<file path="src/rtl/hazard_unit.sv">
// Pipeline hazard controller: forwarding selects, load-use/redirect stalls and flushes,
// and a data-memory wait FSM with timeout watchdog. Optional perf counters via HAZARD_PERF_CNT_EN.
module hazard_unit #(
    parameter int unsigned MEM_TIMEOUT = 255,
    parameter int unsigned REG_ADDR_W  = 5,
    parameter int unsigned CNT_W       = 32
) (
    input  logic                  i_clk,
    input  logic                  i_arst,
    input  logic [REG_ADDR_W-1:0] i_rs1_addrD,
    input  logic [REG_ADDR_W-1:0] i_rs2_addrD,
    input  logic [REG_ADDR_W-1:0] i_rs1_addrE,
    input  logic [REG_ADDR_W-1:0] i_rs2_addrE,
    input  logic [REG_ADDR_W-1:0] i_rd_addrE,
    input  logic [2:0]            i_result_srcE,
    input  logic                  i_pc_srcE,
    input  logic                  i_reg_weM,
    input  logic [REG_ADDR_W-1:0] i_rd_addrM,
    input  logic                  i_reg_weW,
    input  logic [REG_ADDR_W-1:0] i_rd_addrW,
    input  logic                  i_mem_stall,
    output logic                  o_stallF,
    output logic                  o_stallD,
    output logic                  o_stallE,
    output logic                  o_stallM,
    output logic                  o_stallW,
    output logic                  o_flushD,
    output logic                  o_flushE,
    output logic [1:0]            o_forward_a,
    output logic [1:0]            o_forward_b,
    output logic                  o_mem_timeout,
    output logic [CNT_W-1:0]      o_stall_cnt,
    output logic [CNT_W-1:0]      o_flush_cnt
);

    localparam int unsigned WCNT_W = $clog2(MEM_TIMEOUT + 1);

    typedef enum logic [1:0] {RUN, MEM_WAIT, TIMEOUT} state_t;

    state_t            state, state_next;
    logic [WCNT_W-1:0] wcnt, wcnt_next;
    logic              load_use;
    logic              run_rules;

    // Operand forwarding: Memory stage has priority over Writeback; x0 never forwards.
    always_comb begin
        o_forward_a = 2'b00;
        o_forward_b = 2'b00;
        if (i_reg_weM && (i_rd_addrM != '0) && (i_rd_addrM == i_rs1_addrE))
            o_forward_a = 2'b10;
        else if (i_reg_weW && (i_rd_addrW != '0) && (i_rd_addrW == i_rs1_addrE))
            o_forward_a = 2'b01;
        if (i_reg_weM && (i_rd_addrM != '0) && (i_rd_addrM == i_rs2_addrE))
            o_forward_b = 2'b10;
        else if (i_reg_weW && (i_rd_addrW != '0) && (i_rd_addrW == i_rs2_addrE))
            o_forward_b = 2'b01;
    end

    assign load_use = (i_result_srcE == 3'b001) && (i_rd_addrE != '0) &&
                      ((i_rd_addrE == i_rs1_addrD) || (i_rd_addrE == i_rs2_addrD));

    always_ff @(posedge i_clk or posedge i_arst) begin
        if (i_arst) begin
            state <= RUN;
            wcnt  <= '0;
        end else begin
            state <= state_next;
            wcnt  <= wcnt_next;
        end
    end

    always_comb begin
        state_next = state;
        wcnt_next  = wcnt;
        run_rules  = 1'b0;
        o_stallF   = 1'b0;
        o_stallD   = 1'b0;
        o_stallE   = 1'b0;
        o_stallM   = 1'b0;
        o_stallW   = 1'b0;
        o_flushD   = 1'b0;
        o_flushE   = 1'b0;

        case (state)
            RUN: run_rules = 1'b1;
            MEM_WAIT: begin
                if (!i_mem_stall) begin
                    run_rules  = 1'b1;
                    state_next = RUN;
                    wcnt_next  = '0;
                end else begin
                    {o_stallF, o_stallD, o_stallE, o_stallM, o_stallW} = 5'b11111;
                    if (wcnt == WCNT_W'(MEM_TIMEOUT))
                        state_next = TIMEOUT;
                    else
                        wcnt_next = wcnt + WCNT_W'(1);
                end
            end
            TIMEOUT: {o_stallF, o_stallD, o_stallE, o_stallM, o_stallW} = 5'b11111;
            default: state_next = RUN;
        endcase

        // Run-mode priority: memory stall, then redirect, then load-use bubble.
        if (run_rules) begin
            if (i_mem_stall) begin
                {o_stallF, o_stallD, o_stallE, o_stallM, o_stallW} = 5'b11111;
                state_next = MEM_WAIT;
                wcnt_next  = WCNT_W'(1);
            end else if (i_pc_srcE) begin
                o_flushD = 1'b1;
                o_flushE = 1'b1;
            end else if (load_use) begin
                o_stallF = 1'b1;
                o_stallD = 1'b1;
                o_flushE = 1'b1;
            end
        end
    end

    assign o_mem_timeout = (state == TIMEOUT);

`ifdef HAZARD_PERF_CNT_EN
    logic [CNT_W-1:0] stall_cnt;
    logic [CNT_W-1:0] flush_cnt;

    always_ff @(posedge i_clk or posedge i_arst) begin
        if (i_arst) begin
            stall_cnt <= '0;
            flush_cnt <= '0;
        end else begin
            if (o_stallF) stall_cnt <= stall_cnt + CNT_W'(1);
            if (o_flushE) flush_cnt <= flush_cnt + CNT_W'(1);
        end
    end

    assign o_stall_cnt = stall_cnt;
    assign o_flush_cnt = flush_cnt;
`else
    assign o_stall_cnt = '0;
    assign o_flush_cnt = '0;
`endif

endmodule

</file>
<file path="config.mk">
export PLATFORM = ihp-sg13g2
export DESIGN_NAME = hazard_unit
export DESIGN_NICKNAME = d
export VERILOG_FILES = /design/src/rtl/hazard_unit.sv
export SDC_FILE = /design/constraint.sdc
export NUM_CORES = 1
export LEC_CHECK = 0
export ABC_AREA = 1
export BUFFER_PORTS_ARGS = -buffer_cell sg13g2_buf_2
export CAP_MARGIN = 20
export CORE_MARGIN = 35
export CORE_UTILIZATION = 45
export CTS_CLUSTER_SIZE = 4
export DETAILED_ROUTE_END_ITERATION = 12
export PLACE_DENSITY_LB_ADDON = 0.2
export SYNTH_ARGS = -nofsm -noshare
export SYNTH_HDL_FRONTEND = slang
export SYNTH_SLANG_ARGS = --single-unit
</file>
<file path="constraint.sdc">
create_clock -name i_clk -period 2.1 [get_ports i_clk]
set_clock_uncertainty 0.2 [all_clocks]
set_input_delay 0.315 -clock i_clk [delete_from_list [all_inputs] [get_ports i_clk]]
set_output_delay 0.315 -clock i_clk [all_outputs]
set_load 0.02 [all_outputs]
</file>
<file path="ihp-sg13g2_excerpts/config.mk">
# Some lines of ihp-sg13g2/config.mk
# A value set with ?= is a default, which the design's own settings replace.
export DONT_USE_CELLS += \
sg13g2_lgcp_1 \
sg13g2_sighold \
sg13g2_slgcp_1 \
sg13g2_dfrbp_2
export IO_PLACER_V ?= Metal2
export IO_PLACER_H ?= Metal3
export CORE_MARGIN ?= 17.5
export PLACE_DENSITY ?= 0.65
export MIN_ROUTING_LAYER    ?= Metal2
export MAX_ROUTING_LAYER    ?= Metal5
</file>
<file path="ihp-sg13g2_excerpts/tech.lef">
# Some lines of ihp-sg13g2/lef/sg13g2_tech.lef
LAYER Metal1
  TYPE ROUTING ;
  DIRECTION HORIZONTAL ;
  PITCH 0.42 ;
  WIDTH 0.16 ;
END Metal1
LAYER Metal2
  TYPE ROUTING ;
  DIRECTION VERTICAL ;
  PITCH 0.48 ;
  WIDTH 0.20 ;
END Metal2
LAYER Metal3
  TYPE ROUTING ;
  DIRECTION HORIZONTAL ;
  PITCH 0.42 ;
  WIDTH 0.20 ;
END Metal3
LAYER Metal4
  TYPE ROUTING ;
  DIRECTION VERTICAL ;
  PITCH 0.48 ;
  WIDTH 0.20 ;
END Metal4
LAYER Metal5
  TYPE ROUTING ;
  DIRECTION HORIZONTAL ;
  PITCH 0.42 ;
  WIDTH 0.20 ;
END Metal5
# Some lines of ihp-sg13g2/lef/sg13g2_stdcell.lef
SITE CoreSite
  CLASS CORE ;
  SIZE 0.48 BY 3.78 ;
END CoreSite
</file>
<file path="ihp-sg13g2_excerpts/setRC.tcl">
# Some lines of ihp-sg13g2/setRC.tcl
# kohm/um and pF/um, for estimates until the routed wires are extracted.
set_layer_rc -layer Metal2 -resistance 2.53519E-03 -capacitance 1.69121E-04
set_layer_rc -layer Metal3 -resistance 1.54329E-03 -capacitance 1.82832E-04
set_layer_rc -layer Metal4 -resistance 6.31424E-04 -capacitance 1.66454E-04
set_layer_rc -layer Metal5 -resistance 6.84051E-04 -capacitance 8.57431E-05
set_wire_rc -signal -resistance 2.07259E-03 -capacitance 1.73072E-04
set_wire_rc -clock -resistance 2.48603E-03 -capacitance 1.44812E-04
</file>
<file path="ihp-sg13g2_excerpts/cells.lib">
/* Excerpt of the cell library that the flow read, with its values unchanged. Cells: for some kinds
   of gate, the type with the most instances after synthesis of run 1. It also covers part of the
   worst setup path after synthesis of run 1. Some of that path's arcs have their delay table, in
   full. Where several tables fit an arc's edges, the slowest sets its delay; tables that set no
   delay on this path are left out. Everything else is left out. */
/* ihp-sg13g2/lib/sg13g2_stdcell_typ_1p20V_25C.lib */
library (sg13g2_stdcell_typ_1p20V_25C) {
  delay_model : table_lookup;
  capacitive_load_unit (1,pf);
  leakage_power_unit : "1pW";
  time_unit : "1ns";
  voltage_unit : "1V";
  nom_temperature : 25;
  nom_voltage : 1.2;
  operating_conditions (sg13g2_stdcell_typ_1p20V_25C) {
    process : 1;
    temperature : 25;
    voltage : 1.2;
  }
  lu_table_template (TIMING_DELAY_7x7ds1) {
    variable_1 : input_net_transition;
    variable_2 : total_output_net_capacitance;
  }
  cell (sg13g2_buf_1) {
    area : 7.2576;
    cell_leakage_power : 110.317;
    pin (X) {
      direction : "output";
      function : "A";
    }
    pin (A) {
      direction : "input";
      capacitance : 0.00226339;
      rise_capacitance : 0.00229273;
      fall_capacitance : 0.00223405;
    }
  }
  cell (sg13g2_nand2_1) {
    area : 7.2576;
    cell_leakage_power : 81.2456;
    pin (Y) {
      direction : "output";
      function : "!(A*B)";
    }
    pin (A) {
      direction : "input";
      capacitance : 0.00288593;
      rise_capacitance : 0.00292764;
      fall_capacitance : 0.00284422;
    }
    pin (B) {
      direction : "input";
      capacitance : 0.00297812;
      rise_capacitance : 0.00309603;
      fall_capacitance : 0.0028602;
    }
  }
  cell (sg13g2_nand3_1) {
    area : 9.072;
    pin (Y) {
      direction : "output";
      function : "!(A*B*C)";
      timing () {
        related_pin : "C";
        timing_sense : negative_unate;
        timing_type : combinational;
        cell_fall (TIMING_DELAY_7x7ds1) {
          index_1 ("0.0186, 0.0966, 0.174, 0.3294, 0.6408, 1.263, 2.5074");
          index_2 ("0.001, 0.0234, 0.039, 0.0648, 0.108, 0.18, 0.3");
          values ( \
            "0.0571511, 0.192513, 0.285443, 0.439264, 0.696317, 1.12471, 1.839", \
            "0.0828929, 0.223763, 0.317191, 0.471129, 0.728545, 1.15743, 1.87152", \
            "0.099889, 0.250183, 0.344842, 0.499122, 0.756678, 1.18554, 1.8998", \
            "0.123249, 0.295429, 0.395541, 0.55316, 0.811579, 1.24064, 1.95658", \
            "0.153729, 0.37037, 0.482429, 0.65214, 0.919915, 1.35218, 2.06685", \
            "0.191117, 0.4857, 0.621321, 0.817591, 1.11162, 1.56554, 2.29138", \
            "0.248953, 0.650458, 0.832689, 1.07665, 1.42319, 1.93123, 2.70611" \
          );
        }
      }
    }
    pin (A) {
      direction : "input";
      capacitance : 0.00287977;
      rise_capacitance : 0.00291574;
      fall_capacitance : 0.0028438;
    }
    pin (B) {
      direction : "input";
      capacitance : 0.00300949;
      rise_capacitance : 0.00311491;
      fall_capacitance : 0.00290407;
    }
    pin (C) {
      direction : "input";
      capacitance : 0.00297917;
      rise_capacitance : 0.00310025;
      fall_capacitance : 0.00285809;
    }
  }
  cell (sg13g2_nor2_1) {
    area : 7.2576;
    cell_leakage_power : 82.9235;
    pin (Y) {
      direction : "output";
      function : "!(A+B)";
      timing () {
        related_pin : "B";
        timing_sense : negative_unate;
        timing_type : combinational;
        cell_fall (TIMING_DELAY_7x7ds1) {
          index_1 ("0.0186, 0.0966, 0.174, 0.3294, 0.6408, 1.263, 2.5074");
          index_2 ("0.001, 0.0234, 0.039, 0.0648, 0.108, 0.18, 0.3");
          values ( \
            "0.0219387, 0.0737406, 0.108211, 0.165142, 0.260506, 0.419373, 0.68405", \
            "0.0431965, 0.119781, 0.157191, 0.215366, 0.310773, 0.469518, 0.734276", \
            "0.0545436, 0.154157, 0.198188, 0.261703, 0.359724, 0.518755, 0.783124", \
            "0.0688692, 0.205559, 0.262306, 0.339533, 0.449556, 0.615191, 0.880689", \
            "0.0873237, 0.280785, 0.358076, 0.459941, 0.597672, 0.790102, 1.0737", \
            "0.10902, 0.384406, 0.495475, 0.63532, 0.822689, 1.06863, 1.40788", \
            "0.131103, 0.515321, 0.67762, 0.882984, 1.14255, 1.48329, 1.92656" \
          );
        }
      }
    }
    pin (A) {
      direction : "input";
      capacitance : 0.00304068;
      rise_capacitance : 0.00301218;
      fall_capacitance : 0.00306918;
    }
    pin (B) {
      direction : "input";
      capacitance : 0.00291906;
      rise_capacitance : 0.00299277;
      fall_capacitance : 0.00284534;
    }
  }
  cell (sg13g2_xnor2_1) {
    area : 14.5152;
    pin (Y) {
      direction : "output";
      function : "!(A^B)";
      timing () {
        related_pin : "A";
        timing_sense : positive_unate;
        timing_type : combinational;
        when : "B";
        cell_rise (TIMING_DELAY_7x7ds1) {
          index_1 ("0.0186, 0.0966, 0.174, 0.3294, 0.6408, 1.263, 2.5074");
          index_2 ("0.001, 0.0234, 0.039, 0.0648, 0.108, 0.18, 0.3");
          values ( \
            "0.0729248, 0.140903, 0.184162, 0.255574, 0.375121, 0.574498, 0.906366", \
            "0.10391, 0.172873, 0.216345, 0.287862, 0.407449, 0.606753, 0.939012", \
            "0.125105, 0.195179, 0.238819, 0.31038, 0.43007, 0.62939, 0.961544", \
            "0.155739, 0.228027, 0.271689, 0.343391, 0.463161, 0.66248, 0.994477", \
            "0.198068, 0.277419, 0.320882, 0.392566, 0.512153, 0.711541, 1.04369", \
            "0.25358, 0.345386, 0.390384, 0.462101, 0.581458, 0.78095, 1.11214", \
            "0.325783, 0.438232, 0.486742, 0.560578, 0.68154, 0.882217, 1.21422" \
          );
        }
      }
    }
    pin (A) {
      direction : "input";
      capacitance : 0.00562179;
      rise_capacitance : 0.00565498;
      fall_capacitance : 0.0055886;
    }
    pin (B) {
      direction : "input";
      capacitance : 0.00508831;
      rise_capacitance : 0.00510961;
      fall_capacitance : 0.00506701;
    }
  }
}
</file>
### Cells and area after synthesis of run 1, for the excerpt's cell types

Instances and area:

| cell | count | area (um^2) |
|---|---|---|
| buf_1 | 67 | 486.3 |
| nand2_1 | 24 | 174.2 |
| nor2_1 | 19 | 137.9 |
| xnor2_1 | 16 | 232.2 |
| nand3_1 | 8 | 72.6 |
| other types (18) | 79 | 1172.1 |
| total | 213 | 2275.2 |

### Slew, load and delay along the worst setup path after synthesis of run 1

No wires, ideal clock.

| launch | value |
|---|---|
| kind | input -> output |
| arrival at the input port | 0.3150 ns |

Arcs:

| cell | arc | edges | input slew (ns) | fanout | output load (pF) | arc delay (ns) |
|---|---|---|---|---|---|---|
| xnor2_1 | A -> Y | rise -> rise | 0.0000 | 1 | 0.0031 | 0.0719 |
| nand3_1 | C -> Y | rise -> fall | 0.0544 | 1 | 0.0030 | 0.0810 |
| nor4_1 | C -> Y | fall -> rise | 0.0553 | 2 | 0.0230 | 0.3718 |
| nor2_1 | B -> Y | rise -> fall | 0.4356 | 1 | 0.0200 | 0.2075 |

| end of the path | value |
|---|---|
| arrival | 1.0473 ns |
| data required time | 1.5850 ns |
| setup slack | 0.5377 ns |

==> results.json, run 1 <==
{
  "r2r-start": "wcnt[2]$_DFF_PP0_",
  "finalNetCount": 314,
  "synth_warnings": 1,
  "synth.area.top_cells": "dfrbpq_1 22%, buf_1 21%, xnor2_1 10%",
  "synth_seq_cells": 10,
  "h-tree-depth": 1,
  "synth.cells.most_frequent": "67 x buf_1, 24 x nand2_1, 19 x nor2_1, 16 x xnor2_1",
  "coreArea_um2": 4830,
  "ys.flop_type": "dfrbpq_1",
  "start_util_pct": 47.1,
  "setup_tns_ns": 0,
  "gr-total-overflow": 0,
  "clkPwrFrac_pct": 16.9,
  "yosysMostFrequentCell": "buf_1",
  "seq_area_um2": 490,
  "io_buffers": 55,
  "wl_metal4_um": 116,
  "wl_um": 7660,
  "rsz0062_at_grt": "no",
  "holdPathStages": 2,
  "min_from": "wcnt[6]$_DFF_PP0_",
  "gp_congestion": 0.585,
  "io_pins": 120,
  "diodes": 0,
  "cp-end-kind": "output pin",
  "crit_fanout": 3,
  "synthDistinctLibCells": 23,
  "wl_metal2_um": 4400,
  "vdd_drop_max_uv": 1870,
  "root_buffer": "buf_4",
  "tap-cell-count": 0,
  "status": "finished clean",
  "max_slew_margin_pct": 90.4,
  "comb_power_share_pct": 31.4,
  "wl_metal3_um": 3140,
  "multi_input_area_um2": 1210,
  "hold_viol": 0,
  "clkTransAtPathRegs_ns": 0.04,
  "clk_latency_ns": 0.17,
  "cts_tree": "built",
  "drv_fanout": 0,
  "powerDensity_nw_per_um2": 188,
  "max_freq_ghz": 0.669,
  "worstPathRequired_ns": 1.58,
  "switchingPower_w": 0.000150,
  "drive_above_1_share_pct": 23.5,
  "fin_crit_sh_pct": 71.2,
  "grt_start_max_net_pins": 7,
  "cts_hold_buf": 0,
  "r2r_cells": 6,
  "drv_slew": 0,
  "fin_area_um2": 2800,
  "internal_power_w": 0.000375,
  "synth.avg_cell_area_um2": 10.7,
  "grt_first_pass_wirelength_um": 10000,
  "p_sw_share_pct": 28.5,
  "cts_buffers": 3,
  "antenna_found_initial": 0,
  "cts_setup_buffers": 0,
  "reg2reg_slack_ns": 0.71,
  "period_needed_ns": 1.50,
  "vias": 1132,
  "die_w_um": 141,
  "grt_usage_pct": 5.03,
  "wl_per_cell_um": 28.6,
  "dp_hpwl_um": 7170,
  "firstDrtPassIters": 4,
  "avgViaCountPerCell": 4.22,
  "initialDrtViolationCount": 38,
  "clk_path_buf_depth": 2,
  "post_cts_resized": 0,
  "fin_hold_ws_ns": 0.130,
  "ant_nets": 0,
  "die_area_um2": 19900,
  "seq_power_share_pct": 51.6,
  "cap_violations": 0,
  "synth_cells": 213,
  "fp-row-count": 18,
  "yosysSeqAreaShare_pct": 21.5,
  "cts.sinks": 10,
  "synth_top_area_share_pct": 21.5,
  "grt_pass1_vias": 1207,
  "leakagePower_nw": 131,
  "startpoint_type": "input port",
  "netlist_area_um2": 2280,
  "fillers": 312,
  "hold_end": "wcnt[6]$_DFF_PP0_",
  "synth_top_cell_by_area": "dfrbpq_1",
  "area_growth_pct": 22.9,
  "cp.arrival_ns": 0.98,
  "drcViolationCount": 0,
  "worst_pin_slew_ns": 0.240,
  "dieHeight_um": 141,
  "crit_type": "in -> out",
  "timing.rr.end": "wcnt[3]$_DFF_PP0_",
  "worst_hold_path_type": "reg -> reg",
  "setup_viol": 0,
  "place_area_um2": 2750
}
## critical path, cell delays in order
cell and delay, ns:
buf_2 0.07, xnor2_1 0.09, nand2_1 0.07, nor2_1 0.07, nand2_1 0.05, nand2_1 0.05
nand3b_1 0.10, nand2_1 0.06, buf_2 0.11
## registers in the layout, indices dropped and copies added, names as in the netlist
register / flops
wcnt: 8
state: 2
## stage by stage
| stage | power, W | setup WS (ns) | util, % | cells |
|---|---|---|---|---|
| floorplan | 0.000400 | 0.538 | - | 276 |
| global placement | 0.000428 | 0.612 | 56.9 | 265 |
| detailed placement | 0.000428 | 0.598 | 56.9 | 265 |
| CTS | 0.000519 | 0.596 | 57.8 | 268 |
| global route | 0.000554 | 0.483 | 57.8 | 268 |
| finish | 0.000525 | 0.604 | 57.8 | 268 |
## placed cells by master (no fill, tap or decap), drive strengths merged
| cell type | n |
|---|---|
| tielo | 64 |
| buf | 59 |
| nand2 | 25 |
| nor2 | 20 |
| xnor2 | 16 |
| inv | 15 |
| xor2 | 14 |
| a21oi | 11 |
| dfrbpq | 10 |
| nand3 | 8 |
| nor3 | 6 |
| nand2b | 4 |
| o21ai | 4 |
| nand4 | 3 |
| nor4 | 3 |
| nor2b | 3 |
| nand3b | 2 |
| a22oi | 1 |
## worst max-delay path by stage
stage                      to  cells past startpoint  slack (ns)     startpoint
4_1_cts              o_stallD                      8        0.60  i_rd_addrE[0]
6_report             o_stallD                      9        0.60  i_rd_addrE[4]
3_3_place_gp         o_stallD                      9        0.61  i_rd_addrE[0]
2_1_floorplan  o_forward_a[0]                      4        0.54  i_rd_addrM[2]
5_1_grt        o_forward_b[0]                      6        0.48  i_rd_addrM[0]
3_5_place_dp         o_stallD                      8        0.60  i_rd_addrE[0]
## logic make-up after synthesis
logic type	Yosys count	share of synthesized area (%)
xor gates and xnor gates	30	19.1
and+or+nand+nor	74	27.5
DFF	10	21.5
AOI/OAI and AO/OA	16	6.46
other	1	0.319
buffers and inverters	82	25.0
## area by class of cell
cell class | instances | share of cell area (%)
multi-input cells | 120 | 43.2
flip-flops and latches | 10 | 17.5
tie cells | 64 | 16.6
inverters | 15 | 2.99
repair buffers | 56 | 18.1
clock buffers | 3 | 1.56
## metal layers
| layer | track usage, % | share of wire [%] | vias up |
|---|---|---|---|
| Metal1 | - | - | 663 |
| Metal2 | 12.8 | 57 | 461 |
| Metal3 | 7.89 | 41 | 8 |
| Metal4 | 0 | 1.5 | 0 |
| Metal5 | 0 | 0 | - |
## power groups by stage
| stage | sequential [W] | clock (W) | combinational (W) |
|---|---|---|---|
| final | 0.000271 | 0.0000889 | 0.000165 |
| after global routing | 0.000271 | 0.0000994 | 0.000183 |
| after CTS | 0.000271 | 0.0000928 | 0.000155 |
| after detailed placement | 0.000274 | 0 | 0.000155 |
| after global placement | 0.000273 | 0 | 0.000154 |
| after floorplan | 0.000273 | 0 | 0.000127 |
Note: power is estimated with default switching activity, not from simulation.
==> run 2: changes to the inputs <==
--- a/config.mk
+++ b/config.mk
@@ -9,7 +9,7 @@
 export BUFFER_PORTS_ARGS = -buffer_cell sg13g2_buf_2
 export CAP_MARGIN = 20
 export CORE_MARGIN = 35
-export CORE_UTILIZATION = 45
+export CORE_UTILIZATION = 42
 export CTS_CLUSTER_SIZE = 4
 export DETAILED_ROUTE_END_ITERATION = 12
 export PLACE_DENSITY_LB_ADDON = 0.2
==> constraint.sdc (replaced) <==
create_clock -name i_clk -period 1.45 [get_ports i_clk]
set_clock_uncertainty 0.2 [all_clocks]
set_input_delay 0.2175 -clock i_clk [delete_from_list [all_inputs] [get_ports i_clk]]
set_output_delay 0.2175 -clock i_clk [all_outputs]
set_load 0.02 [all_outputs]
==> run 2 against run 1 <==
First-iteration DRC count unchanged. Non-clock buffer count is 4 higher. Hold slack better by 0.00099 ns. Die area grew 3.6%. Largest cell class unchanged.
==> results.json, run 2 (synthesis gave the netlist of run 1 again) <==
{
  "status": "finished clean",
  "wl_per_cell_um": 28.3,
  "crit_fanout": 3,
  "area_growth_pct": 24.5,
  "cts.sinks": 10,
  "start_util_pct": 45.5,
  "avgViaCountPerCell": 4.27,
  "grt_usage_pct": 4.93,
  "gp_congestion": 0.570,
  "firstDrtPassIters": 4,
  "largest-register": "wcnt",
  "path_cells": "buf_2 -> xnor2_1 -> nand2_1 -> nor2_1 -> nand2_1 -> nand2_1 -> nand3b_1 -> nand2_1 -> buf_2",
  "dieHeight_um": 144,
  "fillers": 290,
  "largest_reg_flops": 8,
  "finalNetCount": 318,
  "fp-row-count": 18,
  "worst_pin_slew_ns": 0.241,
  "reg2reg_slack_ns": 0.27,
  "io_pins": 120,
  "antenna_found_initial": 0,
  "die_area_um2": 20600,
  "seq_power_share_pct": 51.6,
  "cp.arrival_ns": 0.89,
  "p_sw_share_pct": 28.6,
  "drv_fanout": 0,
  "cp_common_cell": "nand2_1",
  "h-tree-depth": 1,
  "die_w_um": 144,
  "utilization_pct": 56.7,
  "r2r_cells": 7,
  "busiest_layer": "Metal2",
  "setup_viol": 0,
  "mostFrequentLayoutCells": "64 x tielo, 55 x buf_2, 24 x nand2_1, 19 x nor2_1, 16 x xnor2_1",
  "cap_violations": 0,
  "max_slew_margin_pct": 90.4,
  "rsz0062_at_grt": "no",
  "wl_um": 7690,
  "root_buffer": "buf_4",
  "clkPwrFrac_pct": 17.0,
  "powerDensity_nw_per_um2": 269,
  "drive_above_1_share_pct": 23.5,
  "crit_type": "in -> out",
  "fin_hold_ws_ns": 0.131,
  "ant_nets": 0,
  "comb_power_share_pct": 31.4,
  "vdd_drop_max_uv": 2290,
  "grtUsagemetal3_pct": 7.99,
  "startpoint_type": "input port",
  "clkTransAtPathRegs_ns": 0.04,
  "setup_ws_ns": 0.145,
  "cts_setup_buffers": 0,
  "initialDrtViolationCount": 38,
  "cp-end-kind": "output pin",
  "final_common_cell": "tielo",
  "grt_pass1_vias": 1264,
  "worstPathRequired_ns": 1.03,
  "leakagePower_nw": 148,
  "cts_hold_buf": 0,
  "gr-total-overflow": 0,
  "coreArea_um2": 5000,
  "largestRegisters": "wcnt x8, state x2",
  "clk_latency_ns": 0.16,
  "post_cts_resized": 0,
  "totalPowerFinal_w": 0.000761,
  "setup_tns_ns": 0,
  "io_buffers": 55,
  "r2r-start": "wcnt[2]$_DFF_PP0_",
  "multi_input_area_um2": 1210,
  "grtUsagemetal4_pct": 0,
  "worst_hold_path_type": "reg -> reg",
  "min_from": "wcnt[6]$_DFF_PP0_",
  "period_needed_ns": 1.31,
  "holdPathStages": 2,
  "fin_crit_sh_pct": 90.0,
  "clk_path_buf_depth": 2,
  "dp_hpwl_um": 7210,
  "cts_tree": "built",
  "metal2_usage_pct": 12.2,
  "drcViolationCount": 0,
  "hold_end": "wcnt[6]$_DFF_PP0_",
  "vias": 1161,
  "slowest_stage": "buf_2",
  "switchingPower_w": 0.000218,
  "diodes": 0,
  "dp_slack_ns": 0.144,
  "drv_slew": 0,
  "timing.rr.end": "wcnt[2]$_DFF_PP0_",
  "max_stage_delay_ns": 0.11,
  "grt_first_pass_wirelength_um": 10100,
  "tap-cell-count": 0,
  "internal_power_w": 0.000543,
  "grt_start_max_net_pins": 8,
  "max_freq_ghz": 0.766,
  "hold_viol": 0,
  "seq_area_um2": 490,
  "cts_buffers": 3
}
run 2: cell types whose count changed in the layout (fill, tap and decap cells not counted), sizes merged:
cell | before | now
buf | 59 | 63
run 2: worst max-delay path by stage:
stage,cells past startpoint,endpoint,slack (ns),from
after global routing,8,o_stallF,0.04,i_rd_addrE[0]
after detailed placement,9,o_stallD,0.14,i_rd_addrE[1]
after global placement,9,o_stallD,0.15,i_rd_addrE[0]
final,9,o_stallF,0.14,i_rd_addrE[1]
after CTS,9,o_stallD,0.14,i_rd_addrE[1]
after floorplan,4,o_forward_a[0],0.08,i_rd_addrM[2]
run 2: layout make-up:
type | instances | area share, %
clock buffer | 3 | 1.54
tie | 64 | 16.4
multi-input combinational | 120 | 42.7
timing repair buffer | 60 | 19.2
inverter | 15 | 2.95
sequential | 10 | 17.3
run 2: metrics by stage:
| step | cell area, µm² | cells |
|---|---|---|
| CTS | 2830 | 272 |
| detailed placement | 2790 | 269 |
| global placement | 2790 | 269 |
| floorplan | 2730 | 276 |
| global route | 2830 | 272 |
| finish | 2830 | 272 |
run 2: routing by layer:
metal / part of all wire (%) / wire length [µm]
Metal5: 0 / 0
Metal4: 1.0 / 80
Metal3: 42 / 3270
Metal2: 56 / 4340
run 2: critical path: cells and delay by family:
kind                      cells  cell delay [ns]
buffers and inverters         2             0.18
and+or+nand+nor               6             0.38
xor gates and xnor gates      1             0.10
run 2: power groups by stage:
stage	logic, W	registers, W	clock network, W
2_1_floorplan	0.000184	0.000395	0
3_3_place_gp	0.000224	0.000396	0
3_5_place_dp	0.000225	0.000397	0
4_1_cts	0.000225	0.000393	0.000134
5_1_grt	0.000266	0.000393	0.000150
6_report	0.000239	0.000392	0.000129
==> run 3: changes to the inputs <==
==> constraint.sdc (replaced) <==
create_clock -name i_clk -period 1.3 [get_ports i_clk]
set_clock_uncertainty 0.2 [all_clocks]
set_input_delay 0.195 -clock i_clk [delete_from_list [all_inputs] [get_ports i_clk]]
set_output_delay 0.195 -clock i_clk [all_outputs]
set_load 0.02 [all_outputs]
==> run 3 against run 2 <==
Cell count rose by 1.5%. Die area did not move. Clock power rose by 12%. Sequential power rose by 11%. Combinational power rose by 26%. Count of clock-buffer cells in the layout did not move. Utilization rose by 4.4 points. First-iteration DRC count rose by 63%. Critical path type is now reg -> out. Hold slack got worse by 0.012 ns. Final area rose by 7.8%.
==> results.json, run 3 (synthesis gave the netlist of run 1 again) <==
{
  "status": "finished clean",
  "fp-row-count": 18,
  "max_freq_ghz": 0.809,
  "path_cells": "inv_1 -> nand3b_1 -> nand3b_1 -> nand2_2 -> buf_8",
  "dp_slack_ns": 0.0346,
  "grt_first_pass_wirelength_um": 10500,
  "period_needed_ns": 1.24,
  "vdd_drop_max_uv": 2850,
  "startpoint_type": "flop",
  "p_sw_share_pct": 28.7,
  "powerDensity_nw_per_um2": 289,
  "grtUsagemetal4_pct": 0,
  "hold_viol": 0,
  "place_inst": 271,
  "crit_type": "reg -> out",
  "grt_pass1_vias": 1312,
  "worstPathRequired_ns": 0.90,
  "gr-total-overflow": 0,
  "max_slew_margin_pct": 92.5,
  "h-tree-depth": 1,
  "dieHeight_um": 144,
  "wl_per_cell_um": 29.5,
  "setup_ws_ns": 0.0640,
  "rsz0062_at_grt": "yes",
  "grt_start_max_net_pins": 8,
  "clkPwrFrac_pct": 16.4,
  "initialDrtViolationCount": 62,
  "drv_fanout": 0,
  "wl_metal3_um": 3630,
  "finalNetCount": 322,
  "grtUsagemetal3_pct": 8.58,
  "vias": 1183,
  "setup_viol": 0,
  "comb_power_share_pct": 34.1,
  "slowest_stage": "dfrbpq_1",
  "internal_power_w": 0.000629,
  "seq_power_share_pct": 49.5,
  "die_area_um2": 20600,
  "largest-register": "wcnt",
  "mostFrequentLayoutCells": "64 x tielo, 47 x buf_2, 22 x nand2_1, 17 x nor2_1, 16 x xnor2_1",
  "place_area_um2": 2830,
  "grt_usage_pct": 5.05,
  "worst_hold_path_type": "in -> reg",
  "io_pins": 120,
  "max_stage_delay_ns": 0.20,
  "drcViolationCount": 0,
  "wl_um": 8140,
  "cp-end-kind": "output pin",
  "switchingPower_w": 0.000253,
  "busiest_layer": "Metal2",
  "largest_reg_flops": 8,
  "root_buffer": "buf_4",
  "die_w_um": 144,
  "start_util_pct": 45.5,
  "fin_hold_ws_ns": 0.119,
  "gp_congestion": 0.588,
  "metal2_usage_pct": 12.0,
  "fin_crit_sh_pct": 95.1,
  "clk_path_buf_depth": 2,
  "fin_area_um2": 3050,
  "cp.arrival_ns": 0.84,
  "crit_fanout": 4,
  "final_common_cell": "tielo",
  "cts_tree": "built",
  "dp_hpwl_um": 7390,
  "area_growth_pct": 34.1,
  "drv_slew": 0,
  "cts_buffers": 3,
  "fillers": 294,
  "antenna_found_initial": 0,
  "io_buffers": 55,
  "largestRegisters": "wcnt x8, state x2",
  "leakagePower_nw": 136,
  "wl_metal2_um": 4410,
  "firstDrtPassIters": 4,
  "wl_metal4_um": 97,
  "ant_nets": 0,
  "clkTransAtPathRegs_ns": 0.04,
  "diodes": 0,
  "tap-cell-count": 0,
  "stdcell_count": 276,
  "cp_common_cell": "nand3b_1",
  "cts_hold_buf": 0,
  "cts.sinks": 10,
  "clk_latency_ns": 0.16,
  "avgViaCountPerCell": 4.29,
  "cap_violations": 0,
  "coreArea_um2": 5000,
  "drive_above_1_share_pct": 25.7,
  "worst_pin_slew_ns": 0.187
}
[run 3: what timing repair did]
| item | in CTS | in global routing |
|---|---|---|
| setup buffers | 0 | 2 |
| setup endpoints to repair | 0 | 4 |
| resized for setup | 0 | 14 |
[run 3: area by class of cell]
class | instances | area (µm²) | area share [%]
clock buffer | 3 | 43.5 | 1.43
inverter | 15 | 83.5 | 2.73
multi-input combinational | 120 | 1240 | 40.8
sequential | 10 | 490 | 16.1
tie | 64 | 464 | 15.2
timing repair buffer | 64 | 726 | 23.8
[run 3: power groups by stage]
stage	registers (W)	logic (W)	clock network, W
global route	0.000437	0.000331	0.000161
finish	0.000437	0.000301	0.000145
floorplan	0.000440	0.000208	0
CTS	0.000437	0.000257	0.000149
detailed placement	0.000441	0.000257	0
global placement	0.000441	0.000256	0
[run 3: layer usage]
metal | share of wire, % | vias to the layer above
Metal5 | 0 | -
Metal4 | 1.2 | 0
Metal3 | 45 | 8
Metal2 | 54 | 498
Metal1 | - | 677
[run 3: final timing paths]
path,slack (ns),startpoint,endpoint,cells past startpoint
max in group asynchronous,0.58,i_arst,wcnt[2]$_DFF_PP0_,3
min in group asynchronous,0.18,i_arst,state[0]$_DFF_PP0_,2
worst min-delay path,0.12,i_mem_stall,wcnt[7]$_DFF_PP0_,3
worst min register to register,0.14,wcnt[6]$_DFF_PP0_,wcnt[6]$_DFF_PP0_,2
worst max-delay path,0.06,state[1]$_DFF_PP0_,o_stallF,5
worst max register to register,0.12,wcnt[0]$_DFF_PP0_,wcnt[2]$_DFF_PP0_,7
[run 3: critical path, delay by kind of cell (launching register included)]
| kind | cells | cell delay, ns |
|---|---|---|
| flip-flops | 1 | 0.20 |
| buffers and inverters | 2 | 0.18 |
| AND/OR/NAND/NOR | 3 | 0.30 |
[run 3: through the flow]
| step | util (%) | TNS, ns | power, W |
|---|---|---|---|
| final | 61.1 | 0 | 0.000883 |
| after global routing | 61.1 | -0.0732 | 0.000928 |
| after CTS | 57.4 | 0 | 0.000843 |
| after detailed placement | 56.6 | 0 | 0.000698 |
| after global placement | 56.6 | 0 | 0.000697 |
| after floorplan | - | 0 | 0.000648 |
